`config.mk`:
```
export PLATFORM = asap7
export DESIGN_NAME = snail_rr_scheduler
export DESIGN_NICKNAME = d
export VERILOG_FILES = /design/src/rtl/snail_rr_scheduler.sv
export SDC_FILE = /design/constraint.sdc
export NUM_CORES = 1
export LEC_CHECK = 0
export ABC_AREA = 1
export BUFFER_PORTS_ARGS = -buffer_cell BUFx2_ASAP7_75t_R
export CORE_MARGIN = 1.5
export CORE_UTILIZATION = 55
export CORNER = TC
export CTS_CLUSTER_SIZE = 28
export DETAILED_ROUTE_END_ITERATION = 6
export PLACE_DENSITY = 0.78
export SYNTH_ARGS = -nofsm -noshare
export SYNTH_HDL_FRONTEND = slang
export SYNTH_SLANG_ARGS = --single-unit
```
`constraint.sdc`:
```
# times in ps, capacitances in fF
create_clock -name clk_in -period 560 [get_ports clk_in]
set_input_delay 0 -clock clk_in [delete_from_list [all_inputs] [get_ports clk_in]]
set_output_delay 0 -clock clk_in [all_outputs]
set_load 0.5 [all_outputs]
```
`src/rtl/snail_rr_scheduler.sv`:
```
`default_nettype none
// ============================================================================
// snail_rr_scheduler: arbitrates two requesters onto one Moore "01" detector,
// serialises each word MSB-first and returns the smile count with the owner ID.
// Option macro: SNAIL_SCHED_RR_EN (round-robin; fixed priority to req0 if undefined)
// Revision: 1.0
// ============================================================================
module snail_rr_scheduler #(
  parameter int WORD_W    = 8,
  parameter int SMILE_LAT = 2
) (
  input  logic                         clk_in,
  input  logic                         rst_in,
  input  logic                         req0_valid_in,
  input  logic [WORD_W-1:0]            req0_word_in,
  output logic                         req0_ready_out,
  input  logic                         req1_valid_in,
  input  logic [WORD_W-1:0]            req1_word_in,
  output logic                         req1_ready_out,
  output logic                         snail_clr_out,
  output logic                         snail_seq_out,
  input  logic                         snail_smile_in,
  output logic                         done_valid_out,
  output logic                         done_id_out,
  output logic [$clog2(WORD_W+1)-1:0]  done_count_out,
  input  logic                         done_ready_in
);

  localparam int BIT_W      = $clog2(WORD_W);
  localparam int CNT_W      = $clog2(WORD_W + 1);
  localparam int DRAIN_W    = (SMILE_LAT > 2) ? $clog2(SMILE_LAT) : 1;
  localparam int DRAIN_LAST = (SMILE_LAT >= 2) ? SMILE_LAT - 2 : 0;

  typedef enum logic [2:0] {
    IDLE   = 3'd0,
    CLEAR  = 3'd1,
    SHIFT  = 3'd2,
    DRAIN  = 3'd3,
    REPORT = 3'd4
  } state_t;

  state_t                state;
  state_t                state_nxt;
  logic [WORD_W-1:0]     word_sh;
  logic                  id_q;
  logic [BIT_W-1:0]      bit_cnt;
  logic [DRAIN_W-1:0]    drain_cnt;
  logic [SMILE_LAT-1:0]  tags;
  logic [CNT_W-1:0]      count;
  logic                  seq_q;
  logic                  grant0;
  logic                  grant1;
  logic                  accept;

`ifdef SNAIL_SCHED_RR_EN
  logic ptr;

  always_comb begin
    grant0 = 1'b0;
    grant1 = 1'b0;
    if (state == IDLE) begin
      grant1 = req1_valid_in && (!req0_valid_in || ptr);
      grant0 = req0_valid_in && !grant1;
    end
  end

  // Pointer names the requester that wins the next tie.
  always_ff @(posedge clk_in or negedge rst_in) begin
    if (!rst_in) begin
      ptr <= 1'b0;
    end else if (accept) begin
      ptr <= ~grant1;
    end
  end
`else
  always_comb begin
    grant0 = 1'b0;
    grant1 = 1'b0;
    if (state == IDLE) begin
      grant0 = req0_valid_in;
      grant1 = req1_valid_in && !req0_valid_in;
    end
  end
`endif

  assign req0_ready_out = grant0;
  assign req1_ready_out = grant1;
  assign accept         = grant0 || grant1;

  always_comb begin
    state_nxt = state;
    case (state)
      IDLE:    if (accept) state_nxt = CLEAR;
      CLEAR:   state_nxt = SHIFT;
      SHIFT:   if (bit_cnt == BIT_W'(WORD_W - 1)) state_nxt = (SMILE_LAT > 1) ? DRAIN : REPORT;
      DRAIN:   if (drain_cnt == DRAIN_W'(DRAIN_LAST)) state_nxt = REPORT;
      REPORT:  if (done_ready_in) state_nxt = IDLE;
      default: state_nxt = IDLE;
    endcase
  end

  always_ff @(posedge clk_in or negedge rst_in) begin
    if (!rst_in) begin
      state <= IDLE;
    end else begin
      state <= state_nxt;
    end
  end

  // seq_q and tags[0] are loaded from state_nxt so they line up with the SHIFT cycles.
  always_ff @(posedge clk_in or negedge rst_in) begin
    if (!rst_in) begin
      word_sh   <= '0;
      id_q      <= 1'b0;
      bit_cnt   <= '0;
      drain_cnt <= '0;
      tags      <= '0;
      count     <= '0;
      seq_q     <= 1'b0;
    end else begin
      if (accept) begin
        word_sh <= grant1 ? req1_word_in : req0_word_in;
        id_q    <= grant1;
      end else if (state_nxt == SHIFT) begin
        word_sh <= word_sh << 1;
      end

      seq_q <= (state_nxt == SHIFT) && word_sh[WORD_W-1];

      if (state == SHIFT && state_nxt == SHIFT) begin
        bit_cnt <= bit_cnt + BIT_W'(1);
      end else begin
        bit_cnt <= '0;
      end

      if (state == DRAIN && state_nxt == DRAIN) begin
        drain_cnt <= drain_cnt + DRAIN_W'(1);
      end else begin
        drain_cnt <= '0;
      end

      tags[0] <= (state_nxt == SHIFT);
      for (int i = 1; i < SMILE_LAT; i++) begin
        tags[i] <= tags[i-1];
      end

      if (state == CLEAR) begin
        count <= '0;
      end else if (tags[SMILE_LAT-1] && snail_smile_in) begin
        count <= count + CNT_W'(1);
      end
    end
  end

  assign snail_clr_out  = (state == CLEAR);
  assign snail_seq_out  = seq_q;
  assign done_valid_out = (state == REPORT);
  assign done_id_out    = id_q;
  assign done_count_out = count;

endmodule
`default_nettype wire

```
### After elaboration in Yosys (flattened, before gate mapping)

Index checks and enable logic that the tools add are counted.

| word-level totals | value |
|---|---|
| register bits | 23 |
| bits in latches | 0 |
| bits in writable memories | 0 |
| ROM bits | 0 |
| bits of input ports | 22 |
| output and inout port bits | 10 |
| logic and storage cells | 42 |
| memories | 0 |

| cells by class | value |
|---|---|
| add/sub/neg operators | 3 |
| $mul | 0 |
| div/mod/pow operators | 0 |
| magnitude comparators | 0 |
| equality and inequality tests | 7 |
| shifts and indexed selects | 0 |
| muxes and demuxes | 14 |
| bitwise gates (word level) | 0 |
| reduce and logical (&&, ||, !) cells | 10 |

Operators by type and width:

| cell | count |
|---|---|
| $mux 8 | 3 |
| $mux 3 | 5 |
| $pmux 3 s5 | 1 |
| $eq 3x2->1 const B | 4 |
| $mux 4 | 2 |
| $eq 3x3->1 const B | 2 |
| $logic_and 1x1->1 | 5 |
| $add 4x1->4 const B | 1 |
| $reduce_bool 2->1 | 2 |
| $add 3x1->3 const B | 1 |
| $eq 3x1->1 const B | 1 |
| $logic_not 3->1 | 1 |
| $mux 1 | 3 |
| $add 1x1->1 const B | 1 |
| $logic_not 1->1 | 1 |
| $logic_or 1x1->1 | 1 |

### Longest topological paths before layout

Gate-level depths: netlist of the first run.

| depth | value |
|---|---|
| depth after elaboration | 9 |
| mapped depth | 8 |
| gate-level depth less buffers | 7 |

### Least setup slack after synthesis of the first run

OpenSTA, ideal clock, no wires.

| timing path | value |
|---|---|
| kind | flip-flop to flip-flop |
| from | register state[1] |
| to | register word_sh[1] |
| library setup time | 28.6 ps |
| arrival time | 240.0 ps |
| required time | 531.4 ps |
| slack | 291.4 ps |
| stages on the path, launching flop included | 7 |
| buffers on the path | 0 |
| clock period less this slack | 268.6 ps |
| path through | DFFASRHQNx1 NAND2x2 NOR2x2 OAI21x1 OAI21x1 NOR2x1 AOI21x1 |

| between the ends | value |
|---|---|
| cells in the longest elaborated chain, start to end | 7 |
| elaborated cells between the ends (all ways) | 17 |
| classes of those cells | 5 x eq/ne; 9 x mux; 3 x reduce/logical |

Ends and longest elaborated chain:

| item | line | text |
|---|---|---|
| start: declaration | 42 | `state_t state;` |
| start signal: assignment | 106 | `state <= state_nxt;` |
| $logic_not 3->1 | 79, 92 |  |
| $mux 1 | 79 | `if (state == IDLE) begin` |
| $logic_or 1x1->1 | 88 | `assign accept = grant0 \|\| grant1;` |
| $mux 3 | 93 | `IDLE: if (accept) state_nxt = CLEAR;` |
| $pmux 3 s5 | 92 | `case (state)` |
| $eq 3x2->1 | 124 | `end else if (state_nxt == SHIFT) begin` |
| $reduce_bool 2->1 (no line) | n/a |  |
| end signal: assignment | 122 | `word_sh <= grant1 ? req1_word_in : req0_word_in;` |
| end signal: assignment | 125 | `word_sh <= word_sh << 1;` |
| end: declaration | 44 | `logic [WORD_W-1:0] word_sh;` |

Several ways; a longest one is shown, not always the timed one.
A chain may end at the register's enable or synchronous reset.

### Final worst setup path of the first run

| timing path | value |
|---|---|
| from | register state[0] |
| to | register word_sh[2] |

Same word-level chain as after synthesis.

==> results.yml, run 1 <==
clock_tree:
  clk_latency_ps: 49
  postCtsSetupBuffers: 0
  numCtsBuffers: 3
  cts_resized: 0
  clockRootBuffer: "BUFx2"
  clk_path_buf_depth: 2
  cts_tree: "done"
  cts_max_level: 1
  cts_sinks: 22
  path_clk_slew_ps: 39
  cts.hold.buffers_added: 35
routing:
  final_antenna_net_count: 0
  drc: 0
  drtIter0Drc: 29
  via_count: 1550
  wl_m4_um: 29
  routed_wl_um: 386
  via_per_inst: 5.46
  drtPass1Iterations: 2
  wl_m2_um: 140
  wl_per_cell_um: 1.36
  route.m3.wl_um: 193
synthesis:
  synth_warnings: 1
  synthesis.area_um2: 20.4
  syn_area_per_cell_um2: 0.134
  ys_ff_latch: 22
  synth_top_area_share_pct: 40.9
  syn_inst: 152
  yosysUniqueCellTypes: 23
  ys_seq_area_share_pct: 40.9
  synth_top_cell_by_area: "DFFASRHQNx1"
  yosys-top-cells-area: "DFFASRHQNx1, NOR2x1, OAI21x1, NAND2x1, INVx1"
placed_design:
  dpl-instance-area_um2: 24.5
  portBuffers: 31
  gp_congestion: 0.474
  dp_hpwl_um: 294
die:
  die_x_um: 9.09
  core_um2: 35.9
  io_pins: 32
  start_util_pct: 56.7
  die_area_um2: 82.5
  rows: 22
  die_h_um: 9.09
timing:
  finClkSkew_ps: 4.18
  rsz0062_at_grt: "no"
  fmax_mhz: 2780
  tns_ps: 0
  whs_ps: 1.74
  slew_viol_final: 0
  period_needed_ps: 360
  period_share_pct: 64.2
  max_slew_margin_pct: 47.2
  hold_viol: 0
  worst_pin_slew_ps: 169
  setup_viol: 0
worst_setup_path:
  ff2ff_setup_slack_ps: 200
  crit_path_max_fanout: 10
  rr_startpoint: "state[0]"
  critPathCaptureType: "flip-flop"
  crit_path_start_kind: "flip-flop"
  crit_arrival_ps: 398
  worst_r2r_path_depth: 6
  crit_type: "flip-flop to flip-flop"
  worstPathRequired_ps: 598
  regToRegEndpoint: "word_sh[2]"
pwr:
  total_leakage_power_nw: 17.3
  p_per_area_nw_per_um2: 10600
  clock_power_share_pct: 7.3
  p_seq_share_pct: 31.5
  combPwrFrac_pct: 61.3
  finalPower_mw: 0.291
  max-vdd-ir-drop_uv: 2850
  switching_share_pct: 48.1
  internal_power_mw: 0.151
  power.switching_mw: 0.140
hold_path:
  holdCritStartpoint: "req1_valid_in"
  whs_path_depth: 4
  hold_class: "primary input to flip-flop"
  hold_end: "word_sh[1]"
final_layout:
  fin_area_um2: 27.3
  nets: 263
  diodes: 0
  syn2layout_area_growth_pct: 34.0
  utilization_pct: 76.0
  final_layout_size_suffix_gt1_share_pct: 33.3
global_routing:
  grt.total_usage_pct: 6.26
  grt_pass1_vias: 1536
  gr-total-overflow: 0
  grt_pass1_wl_um: 656
  grt_max_degree: 23
outcome:
  outcome: "complete, no violations"
run:
  cap_viol_max_count: 0
==> sequential cells by signal (all words and copies together) (netlist names) <==
name and flops:
done_id_out 1, state 3, bit_cnt 3, word_sh 8, snail_seq_out 1, tags 2
done_count_out 4
==> cells in the final DEF, fill, tap and decap left out, types with 2 or more instances in the layout <==
cell         instances
BUFx2               69
INVx1               30
NOR2x1              23
DFFASRHQNx1         22
TIEHIx1             22
NAND2x1             16
OAI21x1             16
AOI21x1             10
AND3x1               7
OR3x1                5
AO21x1               4
NAND2x2              3
INVx5                2
NOR2x2               2
==> critical path: stages (launching register included) <==
cell and delay [ps]:
DFFASRHQNx1 108, NAND2x2 42, AOI211x1 59, AOI21x1 78, NAND2x1 23, OAI21x1 12, BUFx2 23
==> cells by family after synthesis <==
kind of cell	share of synthesized area (%)
compound gates	18.8
xor+xnor	0.787
buf+inv	9.31
flops	40.9
other cells	0.215
simple gates	29.9
==> power groups by stage <==
stage	Clock, mW	Combinational (mW)	Sequential (mW)
after global routing	0.0229	0.188	0.0931
final	0.0211	0.178	0.0915
after global placement	0	0.152	0.0926
after CTS	0.0216	0.178	0.0916
after floorplan	0	0.143	0.0851
after detailed placement	0	0.154	0.0932
==> synth_stat cells (all sizes together) <==
library cell and count:
AND3 7, AOI21 10, AOI211 1, NOR2 25, OAI21 16, AO22 1, INV 32, OR3 5
DFFASRHQN 22, OAI22 1, AO21 4, BUF 3, NOR3 2, XNOR2 1, TIEHI 1, NAND3 2
NAND2 19
==> worst max path at each step <==
| stage | from | endpoint | slack [ps] | depth (start not counted) |
|---|---|---|---|---|
| floorplan | state[1] | word_sh[1] | 291 | 6 |
| global placement | state[0] | word_sh[3] | 231 | 5 |
| detailed placement | state[0] | word_sh[2] | 222 | 5 |
| CTS | state[0] | word_sh[2] | 202 | 6 |
| global route | state[0] | word_sh[2] | 189 | 6 |
| finish | state[0] | word_sh[2] | 200 | 6 |
==> per-stage QoR <==
step | setup WS [ps] | cells
after detailed placement | 222 | 245
after global placement | 231 | 245
final | 200 | 284
after CTS | 202 | 284
after global routing | 189 | 284
after floorplan | 291 | 173
==> area by class of cell <==
type,instances,area [um2]
multi-input combinational,94,10.1
inverter,32,1.52
tap,44,1.28
clock buffer,3,0.219
sequential,22,8.34
fill,188,8.63
tie,22,0.962
timing repair buffer,66,4.81
clock inverter,1,0.0729
==> per-layer routing <==
metal / part of all wire, % / up-vias / track usage, %
M7: 0 / - / 0
M6: 0 / 0 / 0
M5: 5.7 / 0 / 2.62
M4: 7.5 / 27 / 1.90
M3: 50 / 71 / 12.6
M2: 36 / 829 / 13.4
M1: - / 623 / -
Power figures use the tool's default switching activity.
==> inputs of run 2 (changes only) <==
- clock period: 560 -> 350 ps (I/O delays scaled with it)
==> results.yml, run 2 (synthesis results as in run 1) <==
outcome:
  outcome: "complete, no violations"
routing:
  drtIter0Drc: 24
  routed_wl_um: 395
  route.m3.wl_um: 207
  wl_per_cell_um: 1.39
  final_antenna_net_count: 0
  via_per_inst: 5.41
  drtPass1Iterations: 2
  drc: 0
  wl_m2_um: 135
  via_count: 1536
  wl_m4_um: 32
worst_setup_path:
  ff2ff_setup_slack_ps: 26
  crit_path_max_fanout: 7
  critical_path_depth: 6
  worstPathRequired_ps: 387
  crit_family: "compound AO/OA/AOI/OAI gates"
  crit_path_start_kind: "flip-flop"
  critPathCaptureType: "flip-flop"
  slowest_delay_ps: 108
  crit_arrival_ps: 361
  worst_r2r_path_depth: 6
  crit_type: "flip-flop to flip-flop"
  regToRegEndpoint: "word_sh[7]"
  slowest_stage: "DFFASRHQNx1"
  worstPathCellList: "NAND2x2 > AOI211x1 > AOI21x1 > NAND2x1 > OAI21x1 > BUFx2"
  crit_buf_inv: 1
  rr_startpoint: "state[0]"
global_routing:
  grt_most_used_layer: "M3"
  grt_pass1_wl_um: 677
  use_m2_pct: 13.3
  grt_pass1_vias: 1538
  grtUsagem3_pct: 13.6
  gr-total-overflow: 0
  grt_max_degree: 23
  gr-usage-m4_pct: 2.16
  grt.total_usage_pct: 6.45
placed_design:
  portBuffers: 31
  gp_congestion: 0.473
  dpl-instance-area_um2: 24.5
  dp_hpwl_um: 305
timing:
  hold_viol: 0
  period_share_pct: 92.6
  period_needed_ps: 324
  max_slew_margin_pct: 66.0
  rsz0062_at_grt: "no"
  worst_pin_slew_ps: 109
  fmax_mhz: 3090
  slew_viol_final: 0
  finClkSkew_ps: 4.31
  tns_ps: 0
  setup_viol: 0
final_layout:
  final_layout_size_suffix_gt1_share_pct: 33.3
  fin_area_um2: 27.3
  final_common_cell: "BUFx2"
  layout_common_cells: "BUFx2, INVx1, NOR2x1"
  nets: 263
  syn2layout_area_growth_pct: 34.1
  diodes: 0
  nFillCells: 177
  top_register: "word_sh"
  largest_reg_flops: 8
run:
  cap_viol_max_count: 0
die:
  die_h_um: 9.09
  die_area_um2: 82.5
  core_um2: 35.9
  start_util_pct: 56.7
  io_pins: 32
  rows: 22
  die_x_um: 9.09
clock_tree:
  cts_tree: "done"
  cts_sinks: 22
  cts_resized: 0
  cts_max_level: 1
  clockRootBuffer: "BUFx2"
  path_clk_slew_ps: 40
  clk_path_buf_depth: 2
  clk_latency_ps: 49
  postCtsSetupBuffers: 0
  numCtsBuffers: 3
hold_path:
  whs_path_depth: 4
  holdCritStartpoint: "req1_valid_in"
  hold_class: "primary input to flip-flop"
  hold_end: "word_sh[6]"
pwr:
  max-vdd-ir-drop_uv: 5010
  p_per_area_nw_per_um2: 17100
  total_leakage_power_nw: 17.4
## run 2: report_power, final
part           switching, mW  internal (mW)  total [mW]
logic                  0.167          0.120       0.287
registers             0.0347          0.112       0.147
clock network         0.0237         0.0101      0.0339
total                  0.226          0.242       0.468
## run 2: per-layer routing
metal	vias up	part of all wire, %
M7	-	0
M6	0	0
M5	0	5.1
M4	20	8.1
M3	71	52
M2	822	34
M1	623	-
## run 2: layout make-up
cell class | count | area [um2] | area share (%)
tap | 44 | 1.28 | 4.70
timing repair buffer | 66 | 4.83 | 17.7
multi-input combinational | 94 | 10.1 | 36.9
inverter | 32 | 1.52 | 5.55
clock inverter | 1 | 0.0729 | 0.267
clock buffer | 3 | 0.219 | 0.801
sequential | 22 | 8.34 | 30.5
tie | 22 | 0.962 | 3.52
## run 2: worst max path at each step
stage	start	endpoint	slack, ps
after floorplan	state[1]	word_sh[1]	81
after global placement	state[0]	word_sh[7]	50
after detailed placement	state[0]	word_sh[2]	44
after CTS	state[0]	word_sh[2]	27
after global routing	state[0]	word_sh[2]	17
final	state[0]	word_sh[7]	26
## run 2: metrics by stage
step                      power (mW)  worst slack, ps  hold WS (ps)  cells  util, %
after floorplan                0.364             81.4         -21.2    173        -
after global placement         0.393             49.9          17.7    246     68.3
after detailed placement       0.399             44.1          17.8    246     68.3
after CTS                      0.468             27.2          1.30    284     76.0
after global routing           0.489             16.9          3.64    284     76.0
final                          0.468             25.9          2.20    284     76.0
## run 2: worst register-to-register path, stage delays in order, from the launching register on
cell and delay [ps]:
DFFASRHQNx1 108, NAND2x2 42, AOI211x1 44, AOI21x1 65, NAND2x1 22, OAI21x1 11
BUFx2 22
## run 2: what timing repair did
item | 4_1_cts | 5_1_grt
setup endpoints to repair | 0 | 0
hold buffers | 34 | 0
hold endpoints to repair | 33 | 0
==> inputs of run 3 (changes only) <==
- MAX_ROUTING_LAYER: default -> M5
- clock period: 350 -> 315 ps (I/O delays scaled with it)
==> results.yml, run 3 (synthesis results as in run 1) <==
pwr:
  p_seq_share_pct: 27.4
  clock_power_share_pct: 6.9
  combPwrFrac_pct: 65.7
  power.switching_mw: 0.260
  total_leakage_power_nw: 18.6
  p_per_area_nw_per_um2: 19800
  internal_power_mw: 0.299
  switching_share_pct: 46.5
  max-vdd-ir-drop_uv: 6230
die:
  die_area_um2: 82.5
  die_h_um: 9.09
  rows: 22
  core_um2: 35.9
  io_pins: 32
  die_x_um: 9.09
  start_util_pct: 56.7
placed_design:
  dp_hpwl_um: 308
  dpl.cell_count: 250
  gp_congestion: 0.536
  post-place-ws_ps: 26.4
  portBuffers: 31
worst_setup_path:
  crit_path_start_kind: "flip-flop"
  crit_arrival_ps: 303
  crit_type: "flip-flop to output port"
  crit_path_max_fanout: 6
  critPathCaptureType: "output port"
  ff2ff_setup_slack_ps: 12
  worstPathRequired_ps: 315
outcome:
  outcome: "complete, no violations"
timing:
  period_share_pct: 96.2
  tns_ps: 0
  rsz0062_at_grt: "no"
  hold_viol: 0
  max_slew_margin_pct: 68.1
  setup_ws_ps: 12.0
  worst_pin_slew_ps: 102
  fmax_mhz: 3300
  period_needed_ps: 303
  finClkSkew_ps: 4.11
  slew_viol_final: 0
  setup_viol: 0
final_layout:
  final_common_cell: "BUFx2"
  seq_area_um2: 8.34
  layoutNonFillerInstCount: 295
  top_register: "word_sh"
  nFillCells: 182
  layout_common_cells: "BUFx2, INVx1, NOR2x1"
  final_layout_size_suffix_gt1_share_pct: 36.3
  largest_reg_flops: 8
  multi_input_area_um2: 10.1
  nets: 274
  diodes: 0
  syn2layout_area_growth_pct: 38.7
  utilization_pct: 78.7
clock_tree:
  path_clk_slew_ps: 41
  clk_latency_ps: 49
  numCtsBuffers: 3
  clockRootBuffer: "BUFx2"
  clk_path_buf_depth: 2
  cts_sinks: 22
  cts_resized: 0
  cts_tree: "done"
  cts_max_level: 1
global_routing:
  grt.total_usage_pct: 8.37
  grt_pass1_vias: 1642
  grt_pass1_wl_um: 676
  gr-total-overflow: 0
  grt_max_degree: 23
routing:
  via_count: 1612
  via_per_inst: 5.46
  drtIter0Drc: 39
  wl_per_cell_um: 1.39
  drtPass1Iterations: 3
  drc: 0
  final_antenna_net_count: 0
  routed_wl_um: 409
run:
  cap_viol_max_count: 0
hold_path:
  hold_class: "primary input to asynchronous set/reset pin"
==> run 3: final cells by class <==
class	instances	area share (%)
clock buffer	3	0.774
clock inverter	1	0.258
inverter	32	5.37
multi-input combinational	94	35.7
sequential	22	29.5
tap	44	4.54
tie	22	3.41
timing repair buffer	77	20.4
==> run 3: critical path, cell delays in order (launching register included) <==
cell         delay, ps
DFFASRHQNx1         87
BUFx3               34
NAND2x2             17
NOR2x2              16
BUFx3               26
NAND2x2             24
INVx1               22
BUFx2               25
==> run 3: metal layers <==
layer  GRT usage [%]  part of all wire, %  up-vias  routed length (um)
M1                 -                    -      645                   -
M7                 -                    0        -                   0
M5              2.08                  5.1        0                  21
M6                 -                    0        0                   0
M3              14.9                   55       74                 225
M4              1.39                  7.3       22                  30
M2              12.5                   32      871                 132
==> run 3: final timing paths <==
check | start | cells after the start | endpoint
max in group asynchronous | rst_in | 4 | snail_seq_out
min in group clk_in | req1_word_in[7] | 6 | word_sh[7]
setup / recovery | state[1] | 7 | req1_ready_out
hold reg to reg | tags[0] | 1 | tags[1]
hold / removal | rst_in | 4 | done_id_out
setup reg to reg | state[0] | 7 | word_sh[1]
==> run 3: power by group through the flow <==
stage | logic, mW | registers, mW | clock network, mW
final | 0.367 | 0.153 | 0.0385
after global routing | 0.383 | 0.156 | 0.0402
after global placement | 0.290 | 0.159 | 0
after detailed placement | 0.294 | 0.160 | 0
after CTS | 0.354 | 0.157 | 0.0387
after floorplan | 0.253 | 0.151 | 0
==> run 3: timing repair <==
action	in CTS	in global routing
hold endpoints to repair	34	0
hold buffers	39	0
setup buffers	0	2
setup endpoints to repair	0	2
==> run 3: per-stage QoR <==
step	power, mW	hold slack, ps	instance area [um2]
global placement	0.449	16.9	24.9
floorplan	0.405	-21.2	21.3
global route	0.579	6.93	28.3
CTS	0.550	3.89	28.0
detailed placement	0.454	19.0	24.9
finish	0.558	2.93	28.3
